<file path="src/rtl/servo_scan_sequencer_if.sv">
// Command/status bundle between the register block (master) and the scan sequencer (slave).
// Inputs are sampled on the rising PCLK edge; every sequencer output is a registered level or one-cycle strobe.
interface servo_scan_sequencer_if;
   logic        start;
   logic        abort;
   logic [15:0] cfg_x_periods;
   logic [15:0] cfg_y_periods;
   logic [7:0]  cfg_rows;
   logic [1:0]  stop_y;
   logic        x_fwd;
   logic        x_rev;
   logic        x_neutral;
   logic        x_rtz;
   logic        y_fwd;
   logic        y_rev;
   logic        y_neutral;
   logic        y_rtz;
   logic        busy;
   logic        done;
   logic        fault;
   logic [7:0]  row_idx;
   logic [1:0]  dbg_state;

   modport master (
      output start, abort, cfg_x_periods, cfg_y_periods, cfg_rows, stop_y,
      input  x_fwd, x_rev, x_neutral, x_rtz, y_fwd, y_rev, y_neutral, y_rtz,
      input  busy, done, fault, row_idx, dbg_state
   );

   modport slave (
      input  start, abort, cfg_x_periods, cfg_y_periods, cfg_rows, stop_y,
      output x_fwd, x_rev, x_neutral, x_rtz, y_fwd, y_rev, y_neutral, y_rtz,
      output busy, done, fault, row_idx, dbg_state
   );
endinterface

</file>
<file path="src/rtl/servo_scan_sequencer.sv">
// Serpentine raster sequencer for the x/y tracking servos, with its own PWM-period timebase.
// Optional kill-switch monitoring on stop_y is enabled by defining SERVO_SEQ_KILL_EN.
module servo_scan_sequencer #(
   parameter int unsigned PERIOD_CYCLES = 2000000,
   parameter int unsigned HOME_MARGIN   = 2
) (
   input logic             PCLK,
   input logic             PRESET,
   servo_scan_sequencer_if.slave bus
);

   localparam int unsigned TW = (PERIOD_CYCLES > 1) ? $clog2(PERIOD_CYCLES) : 1;
   localparam logic [TW-1:0] PMAX = TW'(PERIOD_CYCLES - 1);

   // Strobe vector bit positions: {rtz, neutral, rev, fwd}
   localparam logic [3:0] C_FWD = 4'b0001;
   localparam logic [3:0] C_REV = 4'b0010;
   localparam logic [3:0] C_NEU = 4'b0100;
   localparam logic [3:0] C_RTZ = 4'b1000;

   typedef enum logic [1:0] {
      S_IDLE    = 2'd0,
      S_SWEEP_X = 2'd1,
      S_STEP_Y  = 2'd2,
      S_HOME    = 2'd3
   } state_t;

   state_t        state_q, state_d;
   logic [TW-1:0] ptimer_q, ptimer_d;
   logic [24:0]   pcnt_q, pcnt_d;
   logic [15:0]   xper_q, xper_d;
   logic [15:0]   yper_q, yper_d;
   logic [7:0]    rows_q, rows_d;
   logic [7:0]    row_q, row_d;
   logic [15:0]   xpos_q, xpos_d;
   logic [23:0]   ypos_q, ypos_d;
   logic          fault_q, fault_d;
   logic          rtz_pend_q, rtz_pend_d;
   logic [3:0]    xs_q, xs_d;
   logic [3:0]    ys_q, ys_d;
   logic          done_q, done_d;

   logic          tick;
   logic          phase_end;
   logic          start_ok;
   logic [24:0]   pcnt_dec;
   logic [15:0]   x_step;
   logic [7:0]    next_row;
   logic [3:0]    next_dir;

   function automatic logic [24:0] home_cnt(input logic [15:0] xp, input logic [23:0] yp);
      logic [23:0] m;
      m = ({8'd0, xp} > yp) ? {8'd0, xp} : yp;
      return {1'b0, m} + 25'(HOME_MARGIN);
   endfunction

   assign tick      = (ptimer_q == PMAX);
   assign phase_end = tick && (pcnt_q <= 25'd1);
   assign pcnt_dec  = (pcnt_q == 25'd0) ? 25'd0 : pcnt_q - 25'd1;
   assign start_ok  = bus.start && !bus.abort &&
                      (bus.cfg_rows != 8'd0) && (bus.cfg_x_periods != 16'd0);
   // Even rows sweep forward, odd rows sweep back, so x_pos never underflows.
   assign x_step    = row_q[0] ? xpos_q - 16'd1 : xpos_q + 16'd1;
   assign next_row  = row_q + 8'd1;
   assign next_dir  = next_row[0] ? C_REV : C_FWD;

   always_comb begin
      state_d    = state_q;
      ptimer_d   = tick ? '0 : ptimer_q + TW'(1);
      pcnt_d     = pcnt_q;
      xper_d     = xper_q;
      yper_d     = yper_q;
      rows_d     = rows_q;
      row_d      = row_q;
      xpos_d     = xpos_q;
      ypos_d     = ypos_q;
      fault_d    = fault_q;
      rtz_pend_d = 1'b0;
      xs_d       = 4'b0000;
      ys_d       = 4'b0000;
      done_d     = 1'b0;

      if (state_q != S_IDLE && bus.abort) begin
         xs_d    = C_NEU;
         ys_d    = C_NEU;
         state_d = S_IDLE;
      end else begin
         case (state_q)
            S_IDLE: begin
               if (start_ok) begin
                  ptimer_d = '0;
                  xper_d   = bus.cfg_x_periods;
                  yper_d   = bus.cfg_y_periods;
                  rows_d   = bus.cfg_rows;
                  row_d    = 8'd0;
                  xpos_d   = 16'd0;
                  ypos_d   = 24'd0;
                  fault_d  = 1'b0;
                  xs_d     = C_FWD;
                  pcnt_d   = {9'd0, bus.cfg_x_periods};
                  state_d  = S_SWEEP_X;
               end
            end
            S_SWEEP_X: begin
               if (tick) begin
                  xpos_d = x_step;
                  pcnt_d = pcnt_dec;
                  if (phase_end) begin
                     if (row_q == rows_q - 8'd1) begin
                        xs_d    = C_RTZ;
                        ys_d    = C_RTZ;
                        pcnt_d  = home_cnt(x_step, ypos_q);
                        state_d = S_HOME;
                     end else if (yper_q != 16'd0) begin
                        xs_d    = C_NEU;
                        ys_d    = C_FWD;
                        pcnt_d  = {9'd0, yper_q};
                        state_d = S_STEP_Y;
                     end else begin
                        row_d  = next_row;
                        xs_d   = next_dir;
                        pcnt_d = {9'd0, xper_q};
                     end
                  end
               end
            end
            S_STEP_Y: begin
`ifdef SERVO_SEQ_KILL_EN
               // Lower limit hit: stop y now, issue the rtz pair one cycle later.
               if (!bus.stop_y[0]) begin
                  fault_d    = 1'b1;
                  ys_d       = C_NEU;
                  rtz_pend_d = 1'b1;
                  pcnt_d     = home_cnt(xpos_q, ypos_q);
                  state_d    = S_HOME;
               end else
`endif
               if (tick) begin
                  ypos_d = ypos_q + 24'd1;
                  pcnt_d = pcnt_dec;
                  if (phase_end) begin
                     ys_d    = C_NEU;
                     xs_d    = next_dir;
                     row_d   = next_row;
                     pcnt_d  = {9'd0, xper_q};
                     state_d = S_SWEEP_X;
                  end
               end
            end
            S_HOME: begin
               if (rtz_pend_q) begin
                  xs_d = C_RTZ;
                  ys_d = C_RTZ;
               end
`ifdef SERVO_SEQ_KILL_EN
               else if (!bus.stop_y[1] && !fault_q) begin
                  fault_d = 1'b1;
                  ys_d    = C_NEU;
               end
`endif
               if (tick) begin
                  pcnt_d = pcnt_dec;
                  if (phase_end) begin
                     done_d  = 1'b1;
                     state_d = S_IDLE;
                  end
               end
            end
            default: state_d = S_IDLE;
         endcase
      end
   end

   always_ff @(posedge PCLK or posedge PRESET) begin
      if (PRESET) begin
         state_q    <= S_IDLE;
         ptimer_q   <= '0;
         pcnt_q     <= 25'd0;
         xper_q     <= 16'd0;
         yper_q     <= 16'd0;
         rows_q     <= 8'd0;
         row_q      <= 8'd0;
         xpos_q     <= 16'd0;
         ypos_q     <= 24'd0;
         fault_q    <= 1'b0;
         rtz_pend_q <= 1'b0;
         xs_q       <= 4'b0000;
         ys_q       <= 4'b0000;
         done_q     <= 1'b0;
      end else begin
         state_q    <= state_d;
         ptimer_q   <= ptimer_d;
         pcnt_q     <= pcnt_d;
         xper_q     <= xper_d;
         yper_q     <= yper_d;
         rows_q     <= rows_d;
         row_q      <= row_d;
         xpos_q     <= xpos_d;
         ypos_q     <= ypos_d;
         fault_q    <= fault_d;
         rtz_pend_q <= rtz_pend_d;
         xs_q       <= xs_d;
         ys_q       <= ys_d;
         done_q     <= done_d;
      end
   end

`ifndef SERVO_SEQ_KILL_EN
   logic unused_stop_y;
   assign unused_stop_y = ^bus.stop_y;
`endif

   assign bus.x_fwd     = xs_q[0];
   assign bus.x_rev     = xs_q[1];
   assign bus.x_neutral = xs_q[2];
   assign bus.x_rtz     = xs_q[3];
   assign bus.y_fwd     = ys_q[0];
   assign bus.y_rev     = ys_q[1];
   assign bus.y_neutral = ys_q[2];
   assign bus.y_rtz     = ys_q[3];
   assign bus.busy      = (state_q != S_IDLE);
   assign bus.done      = done_q;
   assign bus.fault     = fault_q;
   assign bus.row_idx   = row_q;
   assign bus.dbg_state = state_q;

endmodule

</file>
<file path="src/flat_wrapper.sv">
// flat-port wrapper written by rule: the top's interface ports become plain ports
module servo_scan_sequencer_flat 
#(
   parameter int unsigned PERIOD_CYCLES = 2000000,
   parameter int unsigned HOME_MARGIN   = 2
)
  (PCLK, PRESET, bus_start, bus_abort, bus_cfg_x_periods, bus_cfg_y_periods, bus_cfg_rows, bus_stop_y, bus_x_fwd, bus_x_rev, bus_x_neutral, bus_x_rtz, bus_y_fwd, bus_y_rev, bus_y_neutral, bus_y_rtz, bus_busy, bus_done, bus_fault, bus_row_idx, bus_dbg_state);
  servo_scan_sequencer_if bus_i ();
  input logic PCLK;
  input logic PRESET;
  input wire logic [$bits(bus_i.start)-1:0] bus_start;
  input wire logic [$bits(bus_i.abort)-1:0] bus_abort;
  input wire logic [$bits(bus_i.cfg_x_periods)-1:0] bus_cfg_x_periods;
  input wire logic [$bits(bus_i.cfg_y_periods)-1:0] bus_cfg_y_periods;
  input wire logic [$bits(bus_i.cfg_rows)-1:0] bus_cfg_rows;
  input wire logic [$bits(bus_i.stop_y)-1:0] bus_stop_y;
  output wire logic [$bits(bus_i.x_fwd)-1:0] bus_x_fwd;
  output wire logic [$bits(bus_i.x_rev)-1:0] bus_x_rev;
  output wire logic [$bits(bus_i.x_neutral)-1:0] bus_x_neutral;
  output wire logic [$bits(bus_i.x_rtz)-1:0] bus_x_rtz;
  output wire logic [$bits(bus_i.y_fwd)-1:0] bus_y_fwd;
  output wire logic [$bits(bus_i.y_rev)-1:0] bus_y_rev;
  output wire logic [$bits(bus_i.y_neutral)-1:0] bus_y_neutral;
  output wire logic [$bits(bus_i.y_rtz)-1:0] bus_y_rtz;
  output wire logic [$bits(bus_i.busy)-1:0] bus_busy;
  output wire logic [$bits(bus_i.done)-1:0] bus_done;
  output wire logic [$bits(bus_i.fault)-1:0] bus_fault;
  output wire logic [$bits(bus_i.row_idx)-1:0] bus_row_idx;
  output wire logic [$bits(bus_i.dbg_state)-1:0] bus_dbg_state;
  assign bus_i.start = bus_start;
  assign bus_i.abort = bus_abort;
  assign bus_i.cfg_x_periods = bus_cfg_x_periods;
  assign bus_i.cfg_y_periods = bus_cfg_y_periods;
  assign bus_i.cfg_rows = bus_cfg_rows;
  assign bus_i.stop_y = bus_stop_y;
  assign bus_x_fwd = bus_i.x_fwd;
  assign bus_x_rev = bus_i.x_rev;
  assign bus_x_neutral = bus_i.x_neutral;
  assign bus_x_rtz = bus_i.x_rtz;
  assign bus_y_fwd = bus_i.y_fwd;
  assign bus_y_rev = bus_i.y_rev;
  assign bus_y_neutral = bus_i.y_neutral;
  assign bus_y_rtz = bus_i.y_rtz;
  assign bus_busy = bus_i.busy;
  assign bus_done = bus_i.done;
  assign bus_fault = bus_i.fault;
  assign bus_row_idx = bus_i.row_idx;
  assign bus_dbg_state = bus_i.dbg_state;
  servo_scan_sequencer #(.PERIOD_CYCLES(PERIOD_CYCLES), .HOME_MARGIN(HOME_MARGIN)) u_core (.PCLK(PCLK), .PRESET(PRESET), .bus(bus_i));
endmodule
</file>
<file path="config.mk">
export PLATFORM = asap7
export DESIGN_NAME = servo_scan_sequencer_flat
export DESIGN_NICKNAME = d
export VERILOG_FILES = /design/src/rtl/servo_scan_sequencer_if.sv /design/src/rtl/servo_scan_sequencer.sv /design/src/flat_wrapper.sv
export SDC_FILE = /design/constraint.sdc
export NUM_CORES = 1
export LEC_CHECK = 0
export BUFFER_PORTS_ARGS = -buffer_cell BUFx4_ASAP7_75t_R
export CAP_MARGIN = 30
export CORE_ASPECT_RATIO = 0.75
export CORE_MARGIN = 1
export CORE_UTILIZATION = 61
export CORNER = WC
export DETAILED_ROUTE_END_ITERATION = 10
export GPL_ROUTABILITY_DRIVEN = 0
export HOLD_SLACK_MARGIN = 6.0
export PLACE_DENSITY = 0.92
export SKIP_LAST_GASP = 1
export SLEW_MARGIN = 30
export SYNTH_ARGS = -nofsm -noshare
export SYNTH_HDL_FRONTEND = slang
export SYNTH_SLANG_ARGS = --single-unit
</file>
<file path="constraint.sdc">
# times in ps, capacitances in fF
create_clock -name PCLK -period 1840 [get_ports PCLK]
set_input_delay 184 -clock PCLK [delete_from_list [all_inputs] [get_ports PCLK]]
set_output_delay 184 -clock PCLK [all_outputs]
set_load 10 [all_outputs]
</file>
==> impl_metrics.toml <==
[timing]
setup_viol_count_final = 0
fin_tns_setup_ps = 0
max_freq_mhz = 772
rsz0062_at_grt = "no"
drv_slew = 0
slew_headroom_pct = 35.1
fin_skew_ps = 8.66
fin_hold_ws_ps = 79.9
period_minus_slack_ps = 1295
hold_viol_final = 0
tightest_slew_ps = 208
fin_crit_sh_pct = 70.4

[flow_run]
drv_cap = 0

[synth]
yosys_warnings = 1
yosys.area.top_type = "DFFASRHQNx1"
synth-async-reset-ratio_pct = 100
ys_seq_area_share_pct = 35.3
synth_top_area_share_pct = 35.3
ys.flop_type = "DFFASRHQNx1"
synth_area_um2 = 153
avgSynthCellArea_um2 = 0.135
yosys-top-cells-area = "DFFASRHQNx1, NAND2x1, OA21x2, AO21x1, XNOR2x2"
netlist_instances = 1140
synthDistinctLibCells = 46
ys_ff_latch = 143

[route]
wl_per_cell_um = 2.34
drc_errors = 0
vias_per_cell = 8.28
drt_first_iter_violations = 384
wirelength_um = 3320
vias = 11700
drt.antenna.violating_nets = 0
dr.pass1.iters = 4

[clock_network]
ctsHoldBuffers = 0
cts_tree = "done"
cts_made_buffers = 17
clkTransAtPathRegs_ps = 24
cts_setup_buffers = 0
cts_buffer_depth = 2
numClockSinks = 143
cts_resized = 0
cts_root_buf = "BUFx4"
htree_levels = 4
clk-insertion-delay-late_ps = 129

[critical_path]
critical_path_required_ps = 1934
start_kind = "flop"
cp_slowest_cell = "DFFASRHQNx1"
crit_type = "reg2reg"
endpoint_kind = "flop"
slowest_delay_ps = 140
cp_cell_sequence = "BUFx2, FAx1, INVx1, OR5x1, AND2x2, XOR2x2, XNOR2x2, OR5x1, OR5x1, OA31x2, OAI21x1, BUFx2, AO21x1, AND4x2, AND5x2, AND4x1, XNOR2x2, AO21x1"
crit_arrival_ps = 1390
cp_max_fo = 28
path_common_cell = "OR5x1"

[die]
start_util_pct = 62.3
die_w_um = 20.3
core_area_um2 = 246
fp-row-count = 50
die_h_um = 15.7
die-area_um2 = 320
io-pin-count = 67

[cells_and_area]
antennaDiodeCount = 0
area_growth_pct = 11.6
fillCellCount = 1117
fin_nets = 1354
final_cell_mix = "DFFASRHQNx1, TIEHIx1, NAND2x1"
drive_above_1_share_pct = 30.5
utilization_pct = 69.5

[power_and_ir_drop]
finalPower_uw = 482
powerDensity_mw_per_mm2 = 2820
ir_worst_vdd_mv = 1.77
cellLeakagePower_uw = 1.84

[global_routing]
grt-ovfl-total = 0
grt_util_all_layers_pct = 12.6
grt_pass1_vias = 10400
grt_pass1_wl_um = 5210
grt_max_degree = 76

[min_path]
hold_path.class = "in2async"

[placement]
io_buffers = 62
hpwl_um = 2430

[outcome]
status = "complete, no violations"
Yosys cell counts, drive strengths merged (35+ instances only):
master,instances
AND3,79
XNOR2,46
AO21,95
BUF,77
NAND2,106
AND4,39
NOR2,35
OA21,81
AND2,44
DFFASRHQN,143
OR3,39
OAI21,41
INV,78
sequential cells by signal, indices dropped and copies added, names as in the netlist:
signal,count
u_core.yper_q,16
u_core.bus.done,1
u_core.xpos_q,16
u_core.pcnt_q,25
u_core.xs_q,3
u_core.ypos_q,24
u_core.ptimer_q,21
u_core.bus.row_idx,8
u_core.xper_q,16
u_core.ys_q,3
u_core.bus.dbg_state,2
u_core.rows_q,8
critical path, delay by kind of cell (launching register included):
family          cells  cell delay (ps)
compound gates      4              165
xor+xnor            3              153
flops               1              140
fa+ha+maj           1               71
buf+inv             3              242
simple gates        7              484
through the flow:
step | setup slack (ps) | instances | instance area, um2
floorplan | 790 | 1283 | 160
global placement | 497 | 1380 | 164
detailed placement | 559 | 1384 | 165
CTS | 552 | 1415 | 170
global route | 508 | 1419 | 171
finish | 545 | 1419 | 171
kinds of logic (layout without fill, tap and decap cells):
group / count (synthesis) / count (layout) / synth area share (%)
buffers and inverters: 155 / 191 / 6.00
other: 2 / 145 / 0.0570
xor gates and xnor gates: 78 / 78 / 8.16
adders and majority gates: 3 / 3 / 0.304
and+or+nand+nor: 433 / 433 / 26.4
AOI/OAI and AO/OA: 326 / 326 / 23.8
DFF: 143 / 143 / 35.3
final cells by class:
cell class	count	area, um2	share of cell area, %
clock buffer	23	4.34	2.54
clock inverter	8	0.656	0.383
inverter	78	3.47	2.03
multi-input combinational	840	89.9	52.5
sequential	143	54.2	31.7
tap	100	2.92	1.70
tie	145	6.34	3.70
timing repair buffer	82	9.40	5.49
path summary, 6_finish.rpt:
path / slack, ps / cells after the start / from / to
worst max-delay path: 545 / 18 / u_core.bus.row_idx[0]$_DFFE_PP0P_ / u_core.pcnt_q[23]$_DFFE_PP0P_
worst min-delay path: 80 / 2 / PRESET / u_core.yper_q[3]$_DFFE_PP0P_
worst max register to register: 545 / 18 / u_core.bus.row_idx[0]$_DFFE_PP0P_ / u_core.pcnt_q[23]$_DFFE_PP0P_
worst min register to register: 93 / 1 / u_core.xper_q[7]$_DFFE_PP0P_ / u_core.xper_q[7]$_DFFE_PP0P_
max in group asynchronous: 1538 / 5 / PRESET / u_core.ypos_q[20]$_DFFE_PP0P_
min in group PCLK: 84 / 2 / bus_abort / u_core.bus.dbg_state[1]$_DFFE_PP0P_
routing by layer:
| layer | vias to the layer above | wire, um | track usage (%) |
|---|---|---|---|
| M1 | 4222 | - | - |
| M2 | 6248 | 1070 | 30.1 |
| M3 | 1183 | 1590 | 24.0 |
| M4 | 88 | 599 | 5.37 |
| M5 | 2 | 56 | 2.20 |
| M6 | 0 | 3 | 0 |
| M7 | - | 0 | 0 |
report_power, final:
part	total, uW	internal [uW]	switching, uW
Clock	68.3	39.4	28.8
Combinational	306	154	150
Sequential	108	80.9	26.9
No activity file was read; power rests on OpenSTA's default activity.
